This run uses the ASAP7 PDK with modified .lib files. The gates' delay, capacitance and power values were changed, so the results differ from those of the original ASAP7. The other PDK files (.lef, .gds, wire RC) are unchanged.

### src/rtl/vid_cntr_unit.sv
// Pixel coordinate generator: tracks the (x,y) position of the pixel being
// requested, so a consumer can use h_cntr/v_cntr alongside in_req directly.
module vid_cntr_unit #(
  parameter int H_BITS = 12,
  parameter int V_BITS = 11
) (
  input  logic              clk,
  input  logic              reset_,
  input  logic              in_vsync,
  input  logic              in_req,
  input  logic              in_eol,
  input  logic              in_eof,
  output logic [H_BITS-1:0] h_cntr,
  output logic [V_BITS-1:0] v_cntr
);

  logic [H_BITS-1:0] h_cntr_q, h_cntr_d;
  logic [V_BITS-1:0] v_cntr_q, v_cntr_d;

  // Counters advance after the requested pixel, so the registered value is
  // always the coordinate of the pixel requested in the current cycle.
  always_comb begin
    h_cntr_d = h_cntr_q;
    v_cntr_d = v_cntr_q;
    if (in_vsync) begin
      h_cntr_d = '0;
      v_cntr_d = '0;
    end else if (in_req) begin
      if (in_eof) begin
        h_cntr_d = '0;
        v_cntr_d = '0;
      end else if (in_eol) begin
        h_cntr_d = '0;
        v_cntr_d = v_cntr_q + 1'b1;
      end else begin
        h_cntr_d = h_cntr_q + 1'b1;
      end
    end
  end

  always_ff @(posedge clk) begin
    if (reset_) begin
      h_cntr_q <= '0;
      v_cntr_q <= '0;
    end else begin
      h_cntr_q <= h_cntr_d;
      v_cntr_q <= v_cntr_d;
    end
  end

  assign h_cntr = h_cntr_q;
  assign v_cntr = v_cntr_q;

endmodule

### config.mk
export PLATFORM = asap7
export DESIGN_NAME = vid_cntr_unit
export DESIGN_NICKNAME = d
export VERILOG_FILES = /design/src/rtl/vid_cntr_unit.sv
export SDC_FILE = /design/constraint.sdc
export NUM_CORES = 1
export LEC_CHECK = 0
export ABC_CLOCK_PERIOD_IN_PS = 220
export BC_NLDM_LIB_FILES = /design/modified/asap7sc7p5t_AO_RVT_FF_nldm_211120.lib /design/modified/asap7sc7p5t_INVBUF_RVT_FF_nldm_220122.lib /design/modified/asap7sc7p5t_OA_RVT_FF_nldm_211120.lib /design/modified/asap7sc7p5t_SIMPLE_RVT_FF_nldm_211120.lib /design/modified/asap7sc7p5t_SEQ_RVT_FF_nldm_220123.lib
export BUFFER_PORTS_ARGS = -buffer_cell BUFx2_ASAP7_75t_R
export CORE_MARGIN = 1
export CORE_UTILIZATION = 50
export CORNER = BC
export CTS_CLUSTER_DIAMETER = 20
export CTS_CLUSTER_SIZE = 14
export DETAILED_ROUTE_END_ITERATION = 10
export PLACE_DENSITY_LB_ADDON = 0.3
export SYNTH_ARGS = -nofsm -noshare
export SYNTH_HDL_FRONTEND = slang
export SYNTH_SLANG_ARGS = --single-unit
export TNS_END_PERCENT = 50
### constraint.sdc
# times in ps, capacitances in fF
create_clock -name clk -period 220 [get_ports clk]
set_input_delay 0 -clock clk [delete_from_list [all_inputs] [get_ports clk]]
set_output_delay 0 -clock clk [all_outputs]
set_load 1 [all_outputs]
### asap7_excerpts/config.mk
# Excerpt of asap7/config.mk
# The design's config.mk overrides what is set with ?=.
export DONT_USE_CELLS          = *x1p*_ASAP7* *xp*_ASAP7*
export DONT_USE_CELLS          += SDF* ICG*
export PLACE_DENSITY ?= 0.60
export MIN_ROUTING_LAYER       ?= M2
export MIN_CLK_ROUTING_LAYER   ?= M4
export MAX_ROUTING_LAYER       ?= M7
### asap7_excerpts/tech.lef
# Excerpt of asap7/lef/asap7_tech_1x_201209.lef
LAYER M1
  TYPE ROUTING ;
  DIRECTION VERTICAL ;
  PITCH 0.036 ;
  WIDTH 0.018 ;
END M1
LAYER M2
  TYPE ROUTING ;
  DIRECTION HORIZONTAL ;
  WIDTH 0.018 ;
  PITCH 0.045 0.036 ;
END M2
LAYER M3
  TYPE ROUTING ;
  DIRECTION VERTICAL ;
  PITCH 0.036 ;
  WIDTH 0.018 ;
END M3
LAYER M4
  TYPE ROUTING ;
  DIRECTION HORIZONTAL ;
  PITCH 0.048 ;
  WIDTH 0.024 ;
END M4
LAYER M5
  TYPE ROUTING ;
  DIRECTION VERTICAL ;
  PITCH 0.048 ;
  WIDTH 0.024 ;
END M5
LAYER M6
  TYPE ROUTING ;
  DIRECTION HORIZONTAL ;
  PITCH 0.064 ;
  WIDTH 0.032 ;
END M6
LAYER M7
  TYPE ROUTING ;
  DIRECTION VERTICAL ;
  PITCH 0.064 ;
  WIDTH 0.032 ;
  TYPE ROUTING ;
  DIRECTION VERTICAL ;
END M7
# Excerpt of asap7/lef/asap7sc7p5t_28_R_1x_220121a.lef
SITE asap7sc7p5t
  CLASS CORE ;
  SIZE 0.054 BY 0.270 ;
END asap7sc7p5t
### asap7_excerpts/setRC.tcl
# Excerpt of asap7/setRC.tcl
# kohm/um and fF/um, for estimates until the routed wires are extracted.
set_layer_rc -layer M2 -resistance 4.62311E-02 -capacitance 1.84542E-01
set_layer_rc -layer M3 -resistance 3.63251E-02 -capacitance 1.53955E-01
set_layer_rc -layer M4 -resistance 2.03083E-02 -capacitance 1.89434E-01
set_layer_rc -layer M5 -resistance 1.93005E-02 -capacitance 1.71593E-01
set_layer_rc -layer M6 -resistance 1.18619E-02 -capacitance 1.76146E-01
set_layer_rc -layer M7 -resistance 1.25311E-02 -capacitance 1.47030E-01
set_wire_rc -signal -resistance 3.23151E-02 -capacitance 1.73323E-01
set_wire_rc -clock -resistance 5.13971E-02 -capacitance 1.44549E-01
### asap7_excerpts/modified/cells.lib
/* modified .lib: these are not the original PDK's values */
/* Excerpt of the modified library that the flow read. It holds, for a selection of cell families,
   the type with the most total area after synthesis of run 1. Some cells of the worst setup path
   after synthesis of run 1 are included. Delay tables are given for some arcs of that path, cut to
   the rows and columns near its slews and loads. Further tables are examples, with their first few
   index points only. All files have the units and conditions of the first. Other cells, attributes
   and tables are omitted. */
/* /design/modified/asap7sc7p5t_AO_RVT_FF_nldm_211120.lib (modified) */
library (asap7sc7p5t_AO_RVT_FF_nldm_211120) {
  delay_model : table_lookup;
  capacitive_load_unit (1,ff);
  leakage_power_unit : "1pW";
  time_unit : "1ps";
  voltage_unit : "1V";
  input_threshold_pct_fall : 50;
  input_threshold_pct_rise : 50;
  nom_voltage : 0.77;
  output_threshold_pct_fall : 50;
  output_threshold_pct_rise : 50;
  slew_lower_threshold_pct_fall : 10;
  slew_lower_threshold_pct_rise : 10;
  slew_upper_threshold_pct_fall : 90;
  slew_upper_threshold_pct_rise : 90;
  lu_table_template (delay_template_7x7_x1) {
    variable_1 : input_net_transition;
    variable_2 : total_output_net_capacitance;
  }
  cell (AO21x1_ASAP7_75t_R) {
    area : 0.08748;
    leakage_power () {
      value : 61.5113;
    }
    pin (Y) {
      direction : output;
      function : "(A1 * A2) + (B)";
      timing () {
        related_pin : "A1";
        timing_sense : positive_unate;
        timing_type : combinational;
        cell_rise (delay_template_7x7_x1) {
          index_1 ("5, 10, 20");
          index_2 ("0.72, 1.44");
          values ( \
            "14.5205, 17.1992", \
            "15.5544, 18.2375", \
            "17.2662, 19.9984" \
          );
        }
      }
    }
    pin (A1) {
      direction : input;
      capacitance : 0.663409;
    }
    pin (A2) {
      direction : input;
      capacitance : 0.678565;
    }
    pin (B) {
      direction : input;
      capacitance : 0.678875;
    }
  }
}
/* /design/modified/asap7sc7p5t_INVBUF_RVT_FF_nldm_220122.lib (modified) */
library (asap7sc7p5t_INVBUF_RVT_FF_nldm_211120) {
  lu_table_template (delay_template_7x7_x1) {
    variable_1 : input_net_transition;
    variable_2 : total_output_net_capacitance;
  }
  power_lut_template (power_template_7x7_x1) {
    variable_1 : input_transition_time;
    variable_2 : total_output_net_capacitance;
  }
  cell (BUFx2_ASAP7_75t_R) {
    area : 0.0729;
    leakage_power () {
      value : 72.1922;
    }
    pin (Y) {
      direction : output;
      function : "A";
      timing () {
        related_pin : "A";
        timing_sense : positive_unate;
        timing_type : combinational;
        cell_rise (delay_template_7x7_x1) {
          index_1 ("5, 10");
          index_2 ("1.44, 2.88, 5.76");
          values ( \
            "11.5497, 13.6312, 17.3222", \
            "12.9375, 15.0137, 18.7069" \
          );
        }
      }
    }
    pin (A) {
      direction : input;
      capacitance : 0.605894;
    }
  }
  cell (INVx1_ASAP7_75t_R) {
    area : 0.04374;
    leakage_power () {
      value : 19.5697;
    }
    pin (Y) {
      direction : output;
      function : "!A";
      timing () {
        related_pin : "A";
        timing_sense : negative_unate;
        timing_type : combinational;
        cell_rise (delay_template_7x7_x1) {
          index_1 ("5, 10");
          index_2 ("0.72, 1.44, 2.88");
          values ( \
            "5.71435, 7.88715, 12.1418", \
            "7.34051, 9.73738, 13.9729" \
          );
        }
      }
      internal_power () {
        related_pin : "A";
        rise_power (power_template_7x7_x1) {
          index_1 ("5, 10");
          index_2 ("0.72, 1.44, 2.88");
          values ( \
            "0.0921073, 0.094862, 0.0971223", \
            "0.0886835, 0.0903414, 0.0920193" \
          );
        }
      }
    }
    pin (A) {
      direction : input;
      capacitance : 0.711065;
    }
  }
}
/* /design/modified/asap7sc7p5t_OA_RVT_FF_nldm_211120.lib (modified) */
library (asap7sc7p5t_OA_RVT_FF_nldm_211120) {
  lu_table_template (delay_template_7x7_x1) {
    variable_1 : input_net_transition;
    variable_2 : total_output_net_capacitance;
  }
  cell (OA21x2_ASAP7_75t_R) {
    area : 0.10206;
    leakage_power () {
      value : 79.3233;
    }
    pin (Y) {
      direction : output;
      function : "(A1 * B) + (A2 * B)";
      timing () {
        related_pin : "A2";
        timing_sense : positive_unate;
        timing_type : combinational;
        cell_rise (delay_template_7x7_x1) {
          index_1 ("5, 10, 20");
          index_2 ("1.44, 2.88");
          values ( \
            "19.17, 22.3697", \
            "20.9067, 24.1058", \
            "24.3417, 27.5325" \
          );
        }
      }
    }
    pin (A1) {
      direction : input;
      capacitance : 0.593623;
    }
    pin (A2) {
      direction : input;
      capacitance : 0.62255;
    }
    pin (B) {
      direction : input;
      capacitance : 0.610868;
    }
  }
}
/* /design/modified/asap7sc7p5t_SIMPLE_RVT_FF_nldm_211120.lib (modified) */
library (asap7sc7p5t_SIMPLE_RVT_FF_nldm_250407) {
  lu_table_template (delay_template_7x7) {
    variable_1 : input_net_transition;
    variable_2 : total_output_net_capacitance;
  }
  power_lut_template (power_template_7x7) {
    variable_1 : input_transition_time;
    variable_2 : total_output_net_capacitance;
  }
  cell (AND3x1_ASAP7_75t_R) {
    area : 0.08748;
    cell_leakage_power : 29.017;
    leakage_power () {
      value : 29.017;
    }
    pin (Y) {
      direction : output;
      function : "(A * B * C)";
      timing () {
        related_pin : "C";
        timing_sense : positive_unate;
        timing_type : combinational;
        cell_rise (delay_template_7x7) {
          index_1 ("20, 40, 80");
          index_2 ("1.44, 2.88, 5.76");
          values ( \
            "36.7397, 44.3329, 57.9438", \
            "39.7997, 47.522, 61.3431", \
            "44.4659, 52.25, 66.1647" \
          );
        }
      }
    }
    pin (A) {
      direction : input;
      capacitance : 0.666388;
    }
    pin (B) {
      direction : input;
      capacitance : 0.624696;
    }
    pin (C) {
      direction : input;
      capacitance : 0.658325;
    }
  }
  cell (AND4x1_ASAP7_75t_R) {
    area : 0.10206;
    pin (Y) {
      direction : output;
      function : "(A * B * C * D)";
      timing () {
        related_pin : "B";
        timing_sense : positive_unate;
        timing_type : combinational;
        cell_rise (delay_template_7x7) {
          index_1 ("20, 40");
          index_2 ("0.72, 1.44");
          values ( \
            "39.4686, 44.364", \
            "44.7425, 49.7789" \
          );
        }
      }
    }
    pin (A) {
      direction : input;
      capacitance : 0.670742;
    }
    pin (B) {
      direction : input;
      capacitance : 0.626136;
    }
    pin (C) {
      direction : input;
      capacitance : 0.624353;
    }
    pin (D) {
      direction : input;
      capacitance : 0.642657;
    }
  }
  cell (NAND2x1_ASAP7_75t_R) {
    area : 0.08748;
    cell_leakage_power : 29.9393;
    leakage_power () {
      value : 29.9393;
    }
    pin (Y) {
      direction : output;
      function : "(!A) + (!B)";
      timing () {
        related_pin : "A";
        timing_sense : negative_unate;
        timing_type : combinational;
        cell_rise (delay_template_7x7) {
          index_1 ("5, 10, 20");
          index_2 ("0.72, 1.44, 2.88");
          values ( \
            "7.67739, 9.65963, 13.5128", \
            "9.30004, 11.2941, 15.1735", \
            "12.1714, 14.544, 18.5764" \
          );
        }
      }
    }
    pin (A) {
      direction : input;
      capacitance : 1.23004;
    }
    pin (B) {
      direction : input;
      capacitance : 1.23183;
    }
  }
  cell (NOR2x1_ASAP7_75t_R) {
    area : 0.08748;
    cell_leakage_power : 20.1841;
    leakage_power () {
      value : 20.1841;
    }
    pin (Y) {
      direction : output;
      function : "(!A * !B)";
    }
    pin (A) {
      direction : input;
      capacitance : 1.05676;
    }
    pin (B) {
      direction : input;
      capacitance : 1.07106;
    }
  }
  cell (NOR2x2_ASAP7_75t_R) {
    area : 0.1458;
    pin (Y) {
      direction : output;
      function : "(!A * !B)";
      timing () {
        related_pin : "B";
        timing_sense : negative_unate;
        timing_type : combinational;
        cell_rise (delay_template_7x7) {
          index_1 ("20, 40");
          index_2 ("1.44, 2.88");
          values ( \
            "13.2383, 17.2145", \
            "16.6485, 21.8029" \
          );
        }
      }
    }
    pin (A) {
      direction : input;
      capacitance : 2.04506;
    }
    pin (B) {
      direction : input;
      capacitance : 2.15978;
    }
  }
  cell (OR4x1_ASAP7_75t_R) {
    area : 0.10206;
    cell_leakage_power : 54.6321;
    leakage_power () {
      value : 54.6321;
    }
    pin (Y) {
      direction : output;
      function : "(A) + (B) + (C) + (D)";
      timing () {
        related_pin : "A";
        timing_sense : positive_unate;
        timing_type : combinational;
        cell_rise (delay_template_7x7) {
          index_1 ("5, 10, 20");
          index_2 ("0.72, 1.44, 2.88");
          values ( \
            "11.4788, 13.8488, 18.2937", \
            "13.1189, 15.4918, 19.9497", \
            "15.3797, 17.8, 22.2958" \
          );
        }
      }
      internal_power () {
        related_pin : "D";
        rise_power (power_template_7x7) {
          index_1 ("5, 10, 20");
          index_2 ("0.72, 1.44");
          values ( \
            "0.181127, 0.187024", \
            "0.179558, 0.185553", \
            "0.177554, 0.181752" \
          );
        }
      }
    }
    pin (A) {
      direction : input;
      capacitance : 0.735762;
    }
    pin (B) {
      direction : input;
      capacitance : 0.687282;
    }
    pin (C) {
      direction : input;
      capacitance : 0.685814;
    }
    pin (D) {
      direction : input;
      capacitance : 0.706096;
    }
  }
  cell (XNOR2x2_ASAP7_75t_R) {
    area : 0.16038;
    cell_leakage_power : 132.754;
    leakage_power () {
      value : 132.754;
    }
    pin (Y) {
      direction : output;
      function : "(A * B) + (!A * !B)";
      timing () {
        related_pin : "A";
        timing_sense : non_unate;
        timing_type : combinational;
        cell_rise (delay_template_7x7) {
          index_1 ("5, 10, 20");
          index_2 ("1.44, 2.88");
          values ( \
            "24.0529, 26.6831", \
            "25.3932, 28.0297", \
            "27.739, 30.372" \
          );
        }
      }
    }
    pin (A) {
      direction : input;
      capacitance : 0.952371;
    }
    pin (B) {
      direction : input;
      capacitance : 0.892619;
    }
  }
}
/* /design/modified/asap7sc7p5t_SEQ_RVT_FF_nldm_220123.lib (modified) */
library (asap7sc7p5t_SEQ_RVT_FF_nldm_220123) {
  lu_table_template (delay_template_7x7) {
    variable_1 : input_net_transition;
    variable_2 : total_output_net_capacitance;
  }
  power_lut_template (passive_power_template_7x1) {
    variable_1 : input_transition_time;
  }
  cell (DFFHQNx1_ASAP7_75t_R) {
    area : 0.2916;
    leakage_power () {
      value : 119.051;
    }
    pin (QN) {
      direction : output;
      function : "IQN";
      timing () {
        related_pin : "CLK";
        timing_sense : non_unate;
        timing_type : rising_edge;
        cell_fall (delay_template_7x7) {
          index_1 ("5, 10, 20");
          index_2 ("2.88, 5.76, 11.52");
          values ( \
            "43.6438, 52.9468, 68.4633", \
            "45.2497, 54.5517, 70.0527", \
            "48.0951, 57.4001, 72.933" \
          );
        }
      }
    }
    pin (CLK) {
      direction : input;
      capacitance : 0.563771;
      internal_power () {
        when : "(!D * !QN)";
        fall_power (passive_power_template_7x1) {
          index_1 ("5, 10");
          values ( \
            "0.445262, 0.441668" \
          );
        }
      }
    }
    pin (D) {
      direction : input;
      capacitance : 0.671058;
    }
    ff (IQN,IQNN) {
      clocked_on : "CLK";
      next_state : "!D";
    }
  }
}
Results with the modified .lib:
# The excerpt's cells in the synthesized netlist of run 1
# synth_cell_usage
cell	count	total_area_um2
DFFHQNx1	23	6.707
INVx1	21	0.919
OR4x1	8	0.816
AND3x1	9	0.787
OA21x2	7	0.714
XNOR2x2	4	0.642
AO21x1	7	0.612
NAND2x1	4	0.350
AND4x1	3	0.306
NOR2x1	3	0.262
BUFx2	2	0.146
NOR2x2	1	0.146
other types (17)	44	4.826
total	136	17.234

# Cell delays on the worst setup path before layout of run 1
# OpenSTA, ideal clock, no wires.
# synth_launch
path_kind	register to register
launch_clk_at_ps	0.0
# synth_arcs
cell	pins	edges	input_transition_ps	fanout	output_load_fF	cell_delay_ps
DFFHQNx1	CLK to QN	rise to fall	0.0	5	5.35	50.0
NOR2x2	B to Y	fall to rise	38.1	3	2.34	19.5
AND3x1	C to Y	rise to rise	25.2	4	2.55	43.4
AND4x1	B to Y	rise to rise	33.6	1	0.62	42.4
OA21x2	A2 to Y	rise to rise	17.4	1	0.67	21.8
# synth_capture
arrival_time_ps	177.0
t_required_ps	204.0
slack_ps	26.9

Results with the modified .lib:
==> implementation parameters, run 1 <==
Parameter                              Value

Status
  Outcome    finished clean

Critical path
  Type of element capturing the critical path    flip-flop
  Worst r2r path cells    4
  Total buffers and inverters traversed by the critical path    0
  Delay-heaviest family, CP    simple AND/OR/NAND/NOR gates
  Critical Path RT    245 ps
  Slowest cell on crit path    DFFHQNx1_ASAP7_75t_R
  Max Fanout on Critical Path    5
  Worst Setup Start Kind    flip-flop
  Category of the most critical setup path    reg -> reg
  Critical path depth    4
  Critical Path Max Stage Delay    54 ps
  Worst endpoint data arrival time    222 ps
  Cell-by-cell listing of the critical path    OR2x2 > OR5x1 > OAI21x1 > AND3x2

Routing
  Number of vias after detailed routing    1235
  Mean number of vias per cell    5.966
  Average wire length per cell after detail routing    1.435 µm
  Final wirelength    297 µm
  Residual DRC count    0
  Drt first pass iters    3
  Antenna Nets Post-Route    0
  Iter 0 DRT Violations    33

Clock tree
  Count of cells resized by post-cts repair    0
  Clock tree from TritonCTS    built
  Root buffer cell    BUFx2_ASAP7_75t_R
  Worst-Skew Late Latency    34 ps
  Number of sinks on the clock net    23
  Deepest level of the CTS H-tree    1
  Clock slew seen by the registers of the worst setup and hold paths    30 ps
  Num CTS Buffers    3
  Buffer count from post-CTS setup fixing    0
  Largest buffer count on any clock path    2
  Hold buffer count at cts    0

Pwr
  Total leakage power    0.009228 µW
  Power density over the cells    9401 mW/mm²
  Peak ir drop on the vdd network    0.006304 V

STA
  Final Skew    3.835 ps
  Final-report setup violation count    0
  Tcrit/Tclk final    0.8947
  Maximum achievable frequency    5081 MHz
  Post-layout min period    196.8 ps
  Hold Vio Cnt, Final    0
  Max-slew headroom at the worst pin    0.6815
  Sum of negative setup slack    0 ps
  RSZ-0062 raised after global routing    false
  Slew at the pin with the worst max-slew slack    101.9 ps
  Final number of max-transition violations    0
  Tightest hold margin    10.62 ps

Yosys
  Largest family of logic cells by synthesized area    simple AND/OR/NAND/NOR gates
  Mapped cell area    17.23 µm²
  Share of synthesized registers carrying an async set or reset    0
  Sequential share of the synthesized area    0.3892
  Ys flop type    DFFHQNx1_ASAP7_75t_R
  Parity-gate share of the synthesized area counting xor and xnor cells    0.03723
  Syn. warnings    1
  Nets in the synthesized netlist    142
  Adder-cell area share of the yosys netlist    0
  Count of distinct cell types in the synthesized netlist    29
  Syn Area/Cell    0.1267 µm²
  Complex-gate fraction of the synthesized area    0.1734
  Cell count after synthesis    136
  Simple-gate area share of the yosys netlist    0.3080
  Flip-flop and latch count after synthesis    23

Floorplan
  Initial Util    0.5212
  Std-Cell Core Area    33.07 µm²
  Die footprint    61.94 µm²
  Width of the chip    7.870 µm
  Number of I/O pins    29
  Placement Rows    21
  Height of the chip    7.870 µm

Final layout
  Commonest non-fill, non-tap cell in the layout    BUFx2_ASAP7_75t_R
  Commonest cells after routing, fill and taps aside    BUFx2_ASAP7_75t_R (31), DFFHQNx1_ASAP7_75t_R (23), INVx1_ASAP7_75t_R (21)
  Post-layout util    0.6248
  Number of antenna repair diodes    0
  Layout overhead on the synthesized area    19.88%
  Filler cells    173
  Number of nets in the layout    172
  Share of layout cells above drive strength 1    0.4182

Placed design
  Placer Congestion    0.4892
  Number of buffer cells added on primary ports    28
  HPWL after detailed placement    231.5 µm

Job
  # Max-Cap Violations    0

Global route
  GRT Resource Usage Total    0.06277
  Maximum number of pins on one net before global-route repair    14
  Leftover overflow at the end of global routing    0
  Number of global-route vias before repair    1180
  Wire length of the first global-routing pass    489 µm

Min path
  Class of the worst hold path    in -> reg
  Number of stages on the worst hold path    3
per-layer routing:
layer  vias to the layer above  routed length, µm  GRT usage
M7                           -                  0          0
M2                         631                128     0.1449
M4                          18                 25    0.02708
M1                         522                  -          -
M3                          64                127     0.1112
M6                           0                  0          0
M5                           0                 15    0.02810
report_power, final:
group	switching [µW]	internal, µW
Clock	53.2	31.2
Combinational	8.37	4.61
Sequential	0.998	95.9
Total	62.6	132
layout make-up:
class	instances	area, µm²	share of cell area
inverters	26	1.210	0.05857
repair buffers	29	2.129	0.1030
flip-flops and latches	23	6.707	0.3246
multi-input cells	83	8.938	0.4326
clock buffers	4	0.4520	0.02188
well taps	42	1.225	0.05928
worst paths after layout:
| path | endpoint | startpoint | slack (ps) |
|---|---|---|---|
| worst max-delay path | h_cntr[10] | h_cntr[3] | 23 |
| worst min-delay path | v_cntr[0] | in_eol | 11 |
| worst max register to register | h_cntr[10] | h_cntr[3] | 23 |
| worst min register to register | v_cntr[3] | v_cntr[3] | 62 |
cells by family after synthesis:
| kind of cell | Yosys count |
|---|---|
| and+or+nand+nor | 53 |
| buffers and inverters | 30 |
| AOI/OAI and AO/OA | 26 |
| DFF | 23 |
| xor gates and xnor gates | 4 |
registers in the layout, summed over array words and instances, names as in the netlist:
register and cells:
v_cntr 11, h_cntr 12
cells in the mapped netlist, types with 2 or more instances:
cell type              n  share of area
OR2x2_ASAP7_75t_R      2          0.010
NAND2x1_ASAP7_75t_R    4          0.020
OR4x1_ASAP7_75t_R      8          0.047
OAI21x1_ASAP7_75t_R    5          0.034
OA21x2_ASAP7_75t_R     7          0.041
BUFx2_ASAP7_75t_R      2         0.0085
INVx1_ASAP7_75t_R     21          0.053
AND2x2_ASAP7_75t_R     5          0.025
AND4x1_ASAP7_75t_R     3          0.018
INVx2_ASAP7_75t_R      5          0.017
OA31x2_ASAP7_75t_R     2          0.025
AO21x1_ASAP7_75t_R     7          0.036
OR3x1_ASAP7_75t_R      9          0.046
AND3x1_ASAP7_75t_R     9          0.046
XNOR2x2_ASAP7_75t_R    4          0.037
NOR2x1_ASAP7_75t_R     3          0.015
AND3x2_ASAP7_75t_R     3          0.018
DFFHQNx1_ASAP7_75t_R  23           0.39
OA211x2_ASAP7_75t_R    4          0.027
worst min-delay path: stages:
cell and delay, ps:
BUFx2_ASAP7_75t_R 11, AO21x1_ASAP7_75t_R 16, OA211x2_ASAP7_75t_R 29
stage by stage:
stage / cell area (µm²) / worst slack [ps] / power (µW) / instances
6_report: 20.66 / 23.17 / 194.2 / 207
5_1_grt: 20.66 / 17.56 / 200.3 / 207
4_1_cts: 20.66 / 24.59 / 194.3 / 207
3_5_place_dp: 20.21 / 22.42 / 113.7 / 203
3_3_place_gp: 20.21 / 25.12 / 113.6 / 203
2_1_floorplan: 17.23 / 26.93 / 110.6 / 136
No activity file was read; power rests on OpenSTA's default activity.
==> inputs of run 2 (changes only) <==
--- a/config.mk
+++ b/config.mk
@@ -7,13 +7,13 @@
 export LEC_CHECK = 0
 export ABC_CLOCK_PERIOD_IN_PS = 220
 export BC_NLDM_LIB_FILES = /design/modified/asap7sc7p5t_AO_RVT_FF_nldm_211120.lib /design/modified/asap7sc7p5t_INVBUF_RVT_FF_nldm_220122.lib /design/modified/asap7sc7p5t_OA_RVT_FF_nldm_211120.lib /design/modified/asap7sc7p5t_SIMPLE_RVT_FF_nldm_211120.lib /design/modified/asap7sc7p5t_SEQ_RVT_FF_nldm_220123.lib
-export BUFFER_PORTS_ARGS = -buffer_cell BUFx2_ASAP7_75t_R
 export CORE_MARGIN = 1
-export CORE_UTILIZATION = 50
+export CORE_UTILIZATION = 40
 export CORNER = BC
 export CTS_CLUSTER_DIAMETER = 20
 export CTS_CLUSTER_SIZE = 14
 export DETAILED_ROUTE_END_ITERATION = 10
+export DONT_BUFFER_PORTS = 1
 export PLACE_DENSITY_LB_ADDON = 0.3
 export SYNTH_ARGS = -nofsm -noshare
 export SYNTH_HDL_FRONTEND = slang
Results with the modified .lib:
==> implementation parameters, run 2 (synthesis results as in run 1) <==
Parameter                              Value

Status
  Outcome    finished clean

Routing
  Average wire length per cell after detail routing    1.647 µm
  Antenna Nets Post-Route    0
  Mean number of vias per cell    6.198
  Number of vias after detailed routing    1159
  Final wirelength    308 µm
  Drt first pass iters    3
  Iter 0 DRT Violations    18
  Residual DRC count    0

Final layout
  Number of nets in the layout    146
  Commonest cells after routing, fill and taps aside    DFFHQNx1_ASAP7_75t_R (23), INVx1_ASAP7_75t_R (21), OR3x1_ASAP7_75t_R (9), AND3x1_ASAP7_75t_R (9), OR4x1_ASAP7_75t_R (8)
  Layout overhead on the synthesized area    9.811%
  Total area of sequential cells    6.707 µm²
  Filler cells    232
  Post-layout util    0.4470
  Share of layout cells above drive strength 1    0.3094
  Area of the multi-input gates    8.938 µm²
  Flip-flop count of the largest register after layout    12
  Number of antenna repair diodes    0
  Commonest non-fill, non-tap cell in the layout    DFFHQNx1_ASAP7_75t_R
  Final non-filler cell area    18.92 µm²

STA
  Sum of negative setup slack    0 ps
  Tcrit/Tclk final    0.9130
  Final Skew    3.518 ps
  Final number of max-transition violations    0
  Max-slew headroom at the worst pin    0.6814
  Post-layout min period    200.9 ps
  Slew at the pin with the worst max-slew slack    101.9 ps
  Maximum achievable frequency    4978 MHz
  RSZ-0062 raised after global routing    false
  Smallest setup slack after layout    19.13 ps
  Hold Vio Cnt, Final    0
  Final-report setup violation count    0

Global route
  M4 Track Usage GR    0.02084
  Leftover overflow at the end of global routing    0
  M3 routing resource usage after global routing    0.1080
  Wire length of the first global-routing pass    513 µm
  GRT Resource Usage Total    0.05327
  Maximum number of pins on one net before global-route repair    14
  GRT Max-Usage Layer    M2
  Number of global-route vias before repair    1117
  Global Route M2 Usage    0.1106

Pwr
  Peak ir drop on the vdd network    0.002359 V
  Power density over the cells    10100 mW/mm²
  Total leakage power    0.007731 µW

Critical path
  Type of element capturing the critical path    flip-flop
  Worst endpoint data arrival time    222 ps
  Crit. Startpoint    h_cntr[3]
  Critical Path RT    242 ps
  Category of the most critical setup path    reg -> reg
  Startpoint of the worst-slack reg-to-reg timing path    h_cntr[3]
  Worst Setup Start Kind    flip-flop
  Max Fanout on Critical Path    5

Floorplan
  Height of the chip    8.563 µm
  Placement Rows    24
  Width of the chip    8.563 µm
  Std-Cell Core Area    42.34 µm²
  Initial Util    0.4070
  Die footprint    73.33 µm²
  Number of I/O pins    29

Placed design
  Number of buffer cells added on primary ports    0
  Cell Area, Placed    18.25 µm²
  HPWL after detailed placement    233.5 µm
  Placer Congestion    0.5302
  Worst slack, placed    20.57 ps

Clock tree
  Num CTS Buffers    3
  Root buffer cell    BUFx2_ASAP7_75t_R
  Clock tree from TritonCTS    built
  Deepest level of the CTS H-tree    1
  Number of sinks on the clock net    23
  Count of cells resized by post-cts repair    0
  Worst-Skew Late Latency    34 ps
  Clock slew seen by the registers of the worst setup and hold paths    27 ps
  Largest buffer count on any clock path    2

Min path
  Class of the worst hold path    in -> reg
  Source of the worst hold timing path    in_req

Job
  # Max-Cap Violations    0
## run 2: worst max-delay path, stage by stage, from the launching register on
cell                  delay, ps
DFFHQNx1_ASAP7_75t_R         54
OR2x2_ASAP7_75t_R            24
OR5x1_ASAP7_75t_R            52
OAI21x1_ASAP7_75t_R          19
AND3x2_ASAP7_75t_R           38
## run 2: metrics by stage
| step | hold slack (ps) | power (µW) | std cells |
|---|---|---|---|
| 4_1_cts | 0.001443 | 192.7 | 187 |
| 5_1_grt | 0.4252 | 197.5 | 187 |
| 6_report | 0.1296 | 191.2 | 187 |
| 2_1_floorplan | 31.64 | 110.6 | 136 |
| 3_3_place_gp | 27.86 | 109.5 | 180 |
| 3_5_place_dp | 28.64 | 109.6 | 180 |
## run 2: power breakdown
group	internal [µW]	switching, µW	leakage (µW)	total (µW)
logic	3.87	6.48	0.00444	10.4
registers	95.9	1.03	0.00300	96.9
clock network	31.2	52.7	0.000298	83.9
## run 2: worst paths after layout
check | depth (start not counted) | slack [ps] | to
worst max register to register | 4 | 19 | h_cntr[10]
worst min register to register | 2 | 61 | v_cntr[3]
worst min-delay path | 2 | 0.1 | h_cntr[3]
worst max-delay path | 4 | 19 | h_cntr[10]
## run 2: what timing repair did
item,4_1_cts,5_1_grt
endpoints found under the setup margin,0,0
setup buffers,0,0
hold endpoints to repair,4,0
hold buffers,3,0
## run 2: metal layers
metal | vias up | wire length [µm]
M5 | 0 | 12
M3 | 56 | 151
M6 | 0 | 0
M1 | 470 | -
M2 | 617 | 116
M7 | - | 0
M4 | 16 | 28
## run 2: area by class of cell
| cell class | count | share of cell area |
|---|---|---|
| flip-flops and latches | 23 | 0.3544 |
| multi-input cells | 83 | 0.4723 |
| clock buffers | 4 | 0.02388 |
| well taps | 48 | 0.07396 |
| repair buffers | 3 | 0.01156 |
| inverters | 26 | 0.06394 |
==> inputs of run 3 (changes only) <==
--- a/config.mk
+++ b/config.mk
@@ -15,6 +15,7 @@
 export DETAILED_ROUTE_END_ITERATION = 10
 export DONT_BUFFER_PORTS = 1
 export PLACE_DENSITY_LB_ADDON = 0.3
+export REMOVE_ABC_BUFFERS = 1
 export SYNTH_ARGS = -nofsm -noshare
 export SYNTH_HDL_FRONTEND = slang
 export SYNTH_SLANG_ARGS = --single-unit
Results with the modified .lib:
==> implementation parameters, run 3 (synthesis results as in run 1) <==
Parameter                              Value

Status
  Outcome    finished clean

Min path
  Class of the worst hold path    in -> reg
  Number of stages on the worst hold path    2
  Hold endpoint    h_cntr[3]
  Source of the worst hold timing path    in_req

Floorplan
  Width of the chip    8.563 µm
  Die footprint    73.33 µm²
  Number of I/O pins    29
  Std-Cell Core Area    42.34 µm²
  Initial Util    0.4070
  Height of the chip    8.563 µm
  Placement Rows    24

Critical path
  Max Fanout on Critical Path    5
  Worst r2r path cells    4
  Slowest cell on crit path    DFFHQNx1_ASAP7_75t_R
  Category of the most critical setup path    reg -> reg
  Startpoint of the worst-slack reg-to-reg timing path    h_cntr[2]
  Capturing point of the worst reg2reg path    h_cntr[7]
  Worst endpoint data arrival time    224 ps
  Worst Setup Start Kind    flip-flop
  Minimum setup slack among reg-to-reg paths    19 ps
  Critical Path Max Stage Delay    59 ps
  Type of element capturing the critical path    flip-flop
  Critical Path RT    244 ps
  Cell-by-cell listing of the critical path    NOR2x2 > AND3x1 > AND4x1 > OA21x2

Final layout
  Commonest non-fill, non-tap cell in the layout    DFFHQNx1_ASAP7_75t_R
  Share of layout cells above drive strength 1    0.3239
  Final non-filler cell area    19.00 µm²
  Final instance count without filler cells    190
  Flip-flop count of the largest register after layout    12
  Filler cells    231
  Layout overhead on the synthesized area    10.23%
  Commonest cells after routing, fill and taps aside    DFFHQNx1_ASAP7_75t_R (23), INVx1_ASAP7_75t_R (21), OR3x1_ASAP7_75t_R (9), AND3x1_ASAP7_75t_R (9), BUFx2_ASAP7_75t_R (9)
  Number of nets in the layout    149
  Number of antenna repair diodes    0

Routing
  Drt first pass iters    2
  M2 Wirelength    112 µm
  M3 wire length    148 µm
  Average wire length per cell after detail routing    1.611 µm
  Iter 0 DRT Violations    43
  Antenna Nets Post-Route    0
  Number of vias after detailed routing    1183
  Residual DRC count    0
  M4 wirelength from detailed routing    32 µm
  Mean number of vias per cell    6.226
  Final wirelength    306 µm

Pwr
  Power density over the cells    9186 mW/mm²
  Total leakage power    0.007717 µW
  Peak ir drop on the vdd network    0.002050 V

Clock tree
  Number of sinks on the clock net    23
  Deepest level of the CTS H-tree    1
  Worst-Skew Late Latency    32 ps
  Root buffer cell    BUFx2_ASAP7_75t_R
  Largest buffer count on any clock path    2
  Count of cells resized by post-cts repair    0
  Num CTS Buffers    3
  Clock slew seen by the registers of the worst setup and hold paths    27 ps
  Clock tree from TritonCTS    built

STA
  Hold Vio Cnt, Final    0
  Maximum achievable frequency    4985 MHz
  Final number of max-transition violations    0
  RSZ-0062 raised after global routing    false
  Sum of negative setup slack    0 ps
  Final Skew    2.742 ps
  Max-slew headroom at the worst pin    0.7125
  Tcrit/Tclk final    0.9118
  Post-layout min period    200.6 ps
  Final-report setup violation count    0
  Slew at the pin with the worst max-slew slack    92.01 ps

Global route
  Leftover overflow at the end of global routing    0
  Wire length of the first global-routing pass    504 µm
  Number of global-route vias before repair    1191
  GRT Resource Usage Total    0.05183
  Maximum number of pins on one net before global-route repair    13

Placed design
  Placed cell count    181
  HPWL after detailed placement    235.8 µm
  Number of buffer cells added on primary ports    0
  Placer Congestion    0.5072
  Cell Area, Placed    18.34 µm²

Job
  # Max-Cap Violations    0
[run 3: cell types whose count changed in the layout (fill, tap and decap cells not counted), sizes merged]
cell / previous run / this run
BUF: 7 / 10
[run 3: what timing repair did]
item / in CTS / in global routing
hold buffers: 5 / 0
setup buffers: 0 / 0
hold endpoints to repair: 9 / 0
[run 3: worst max path at each step]
| stage | from | endpoint | depth (start not counted) |
|---|---|---|---|
| floorplan | h_cntr[2] | h_cntr[8] | 4 |
| global placement | h_cntr[2] | h_cntr[8] | 4 |
| detailed placement | h_cntr[2] | h_cntr[8] | 4 |
| CTS | h_cntr[2] | h_cntr[7] | 4 |
| global route | h_cntr[2] | h_cntr[8] | 4 |
| finish | h_cntr[2] | h_cntr[7] | 4 |
[run 3: cell type report]
class | instances | area [µm²] | area share
clock buffers | 4 | 0.2916 | 0.01535
inverters | 26 | 1.210 | 0.06370
multi-input cells | 83 | 8.938 | 0.4705
flip-flops and latches | 23 | 6.707 | 0.3530
well taps | 48 | 1.400 | 0.07368
repair buffers | 6 | 0.4520 | 0.02379
[run 3: report_power, final]
part / internal (µW) / switching [µW] / leakage [µW]
clock network: 15.4 / 50.8 / 0.000144
logic: 4.50 / 6.84 / 0.00457
registers: 95.9 / 1.02 / 0.00300
total: 116 / 58.7 / 0.00772
[run 3: worst max-delay path, delay by kind of cell (launching register included)]
kind               cells  cell delay (ps)
and+or+nand+nor        3              110
DFF                    1               59
AOI/OAI and AO/OA      1               22
[run 3: metal layers]
metal  global-route usage  share of wire
M7                      0              0
M6                      0              0
M5                0.01667          0.042
M4                0.03236           0.10
M3                 0.1068           0.48
M2                0.09592           0.37
[run 3: per-stage QoR]
step	utilization	power (µW)	setup slack (ps)	hold WS, ps
2_1_floorplan	-	108.5	26.78	25.49
3_3_place_gp	0.4332	109.8	21.98	26.85
3_5_place_dp	0.4332	109.9	18.82	27.67
4_1_cts	0.4487	174.6	20.47	1.629
5_1_grt	0.4487	179.7	14.13	2.182
6_report	0.4487	174.5	19.41	2.960
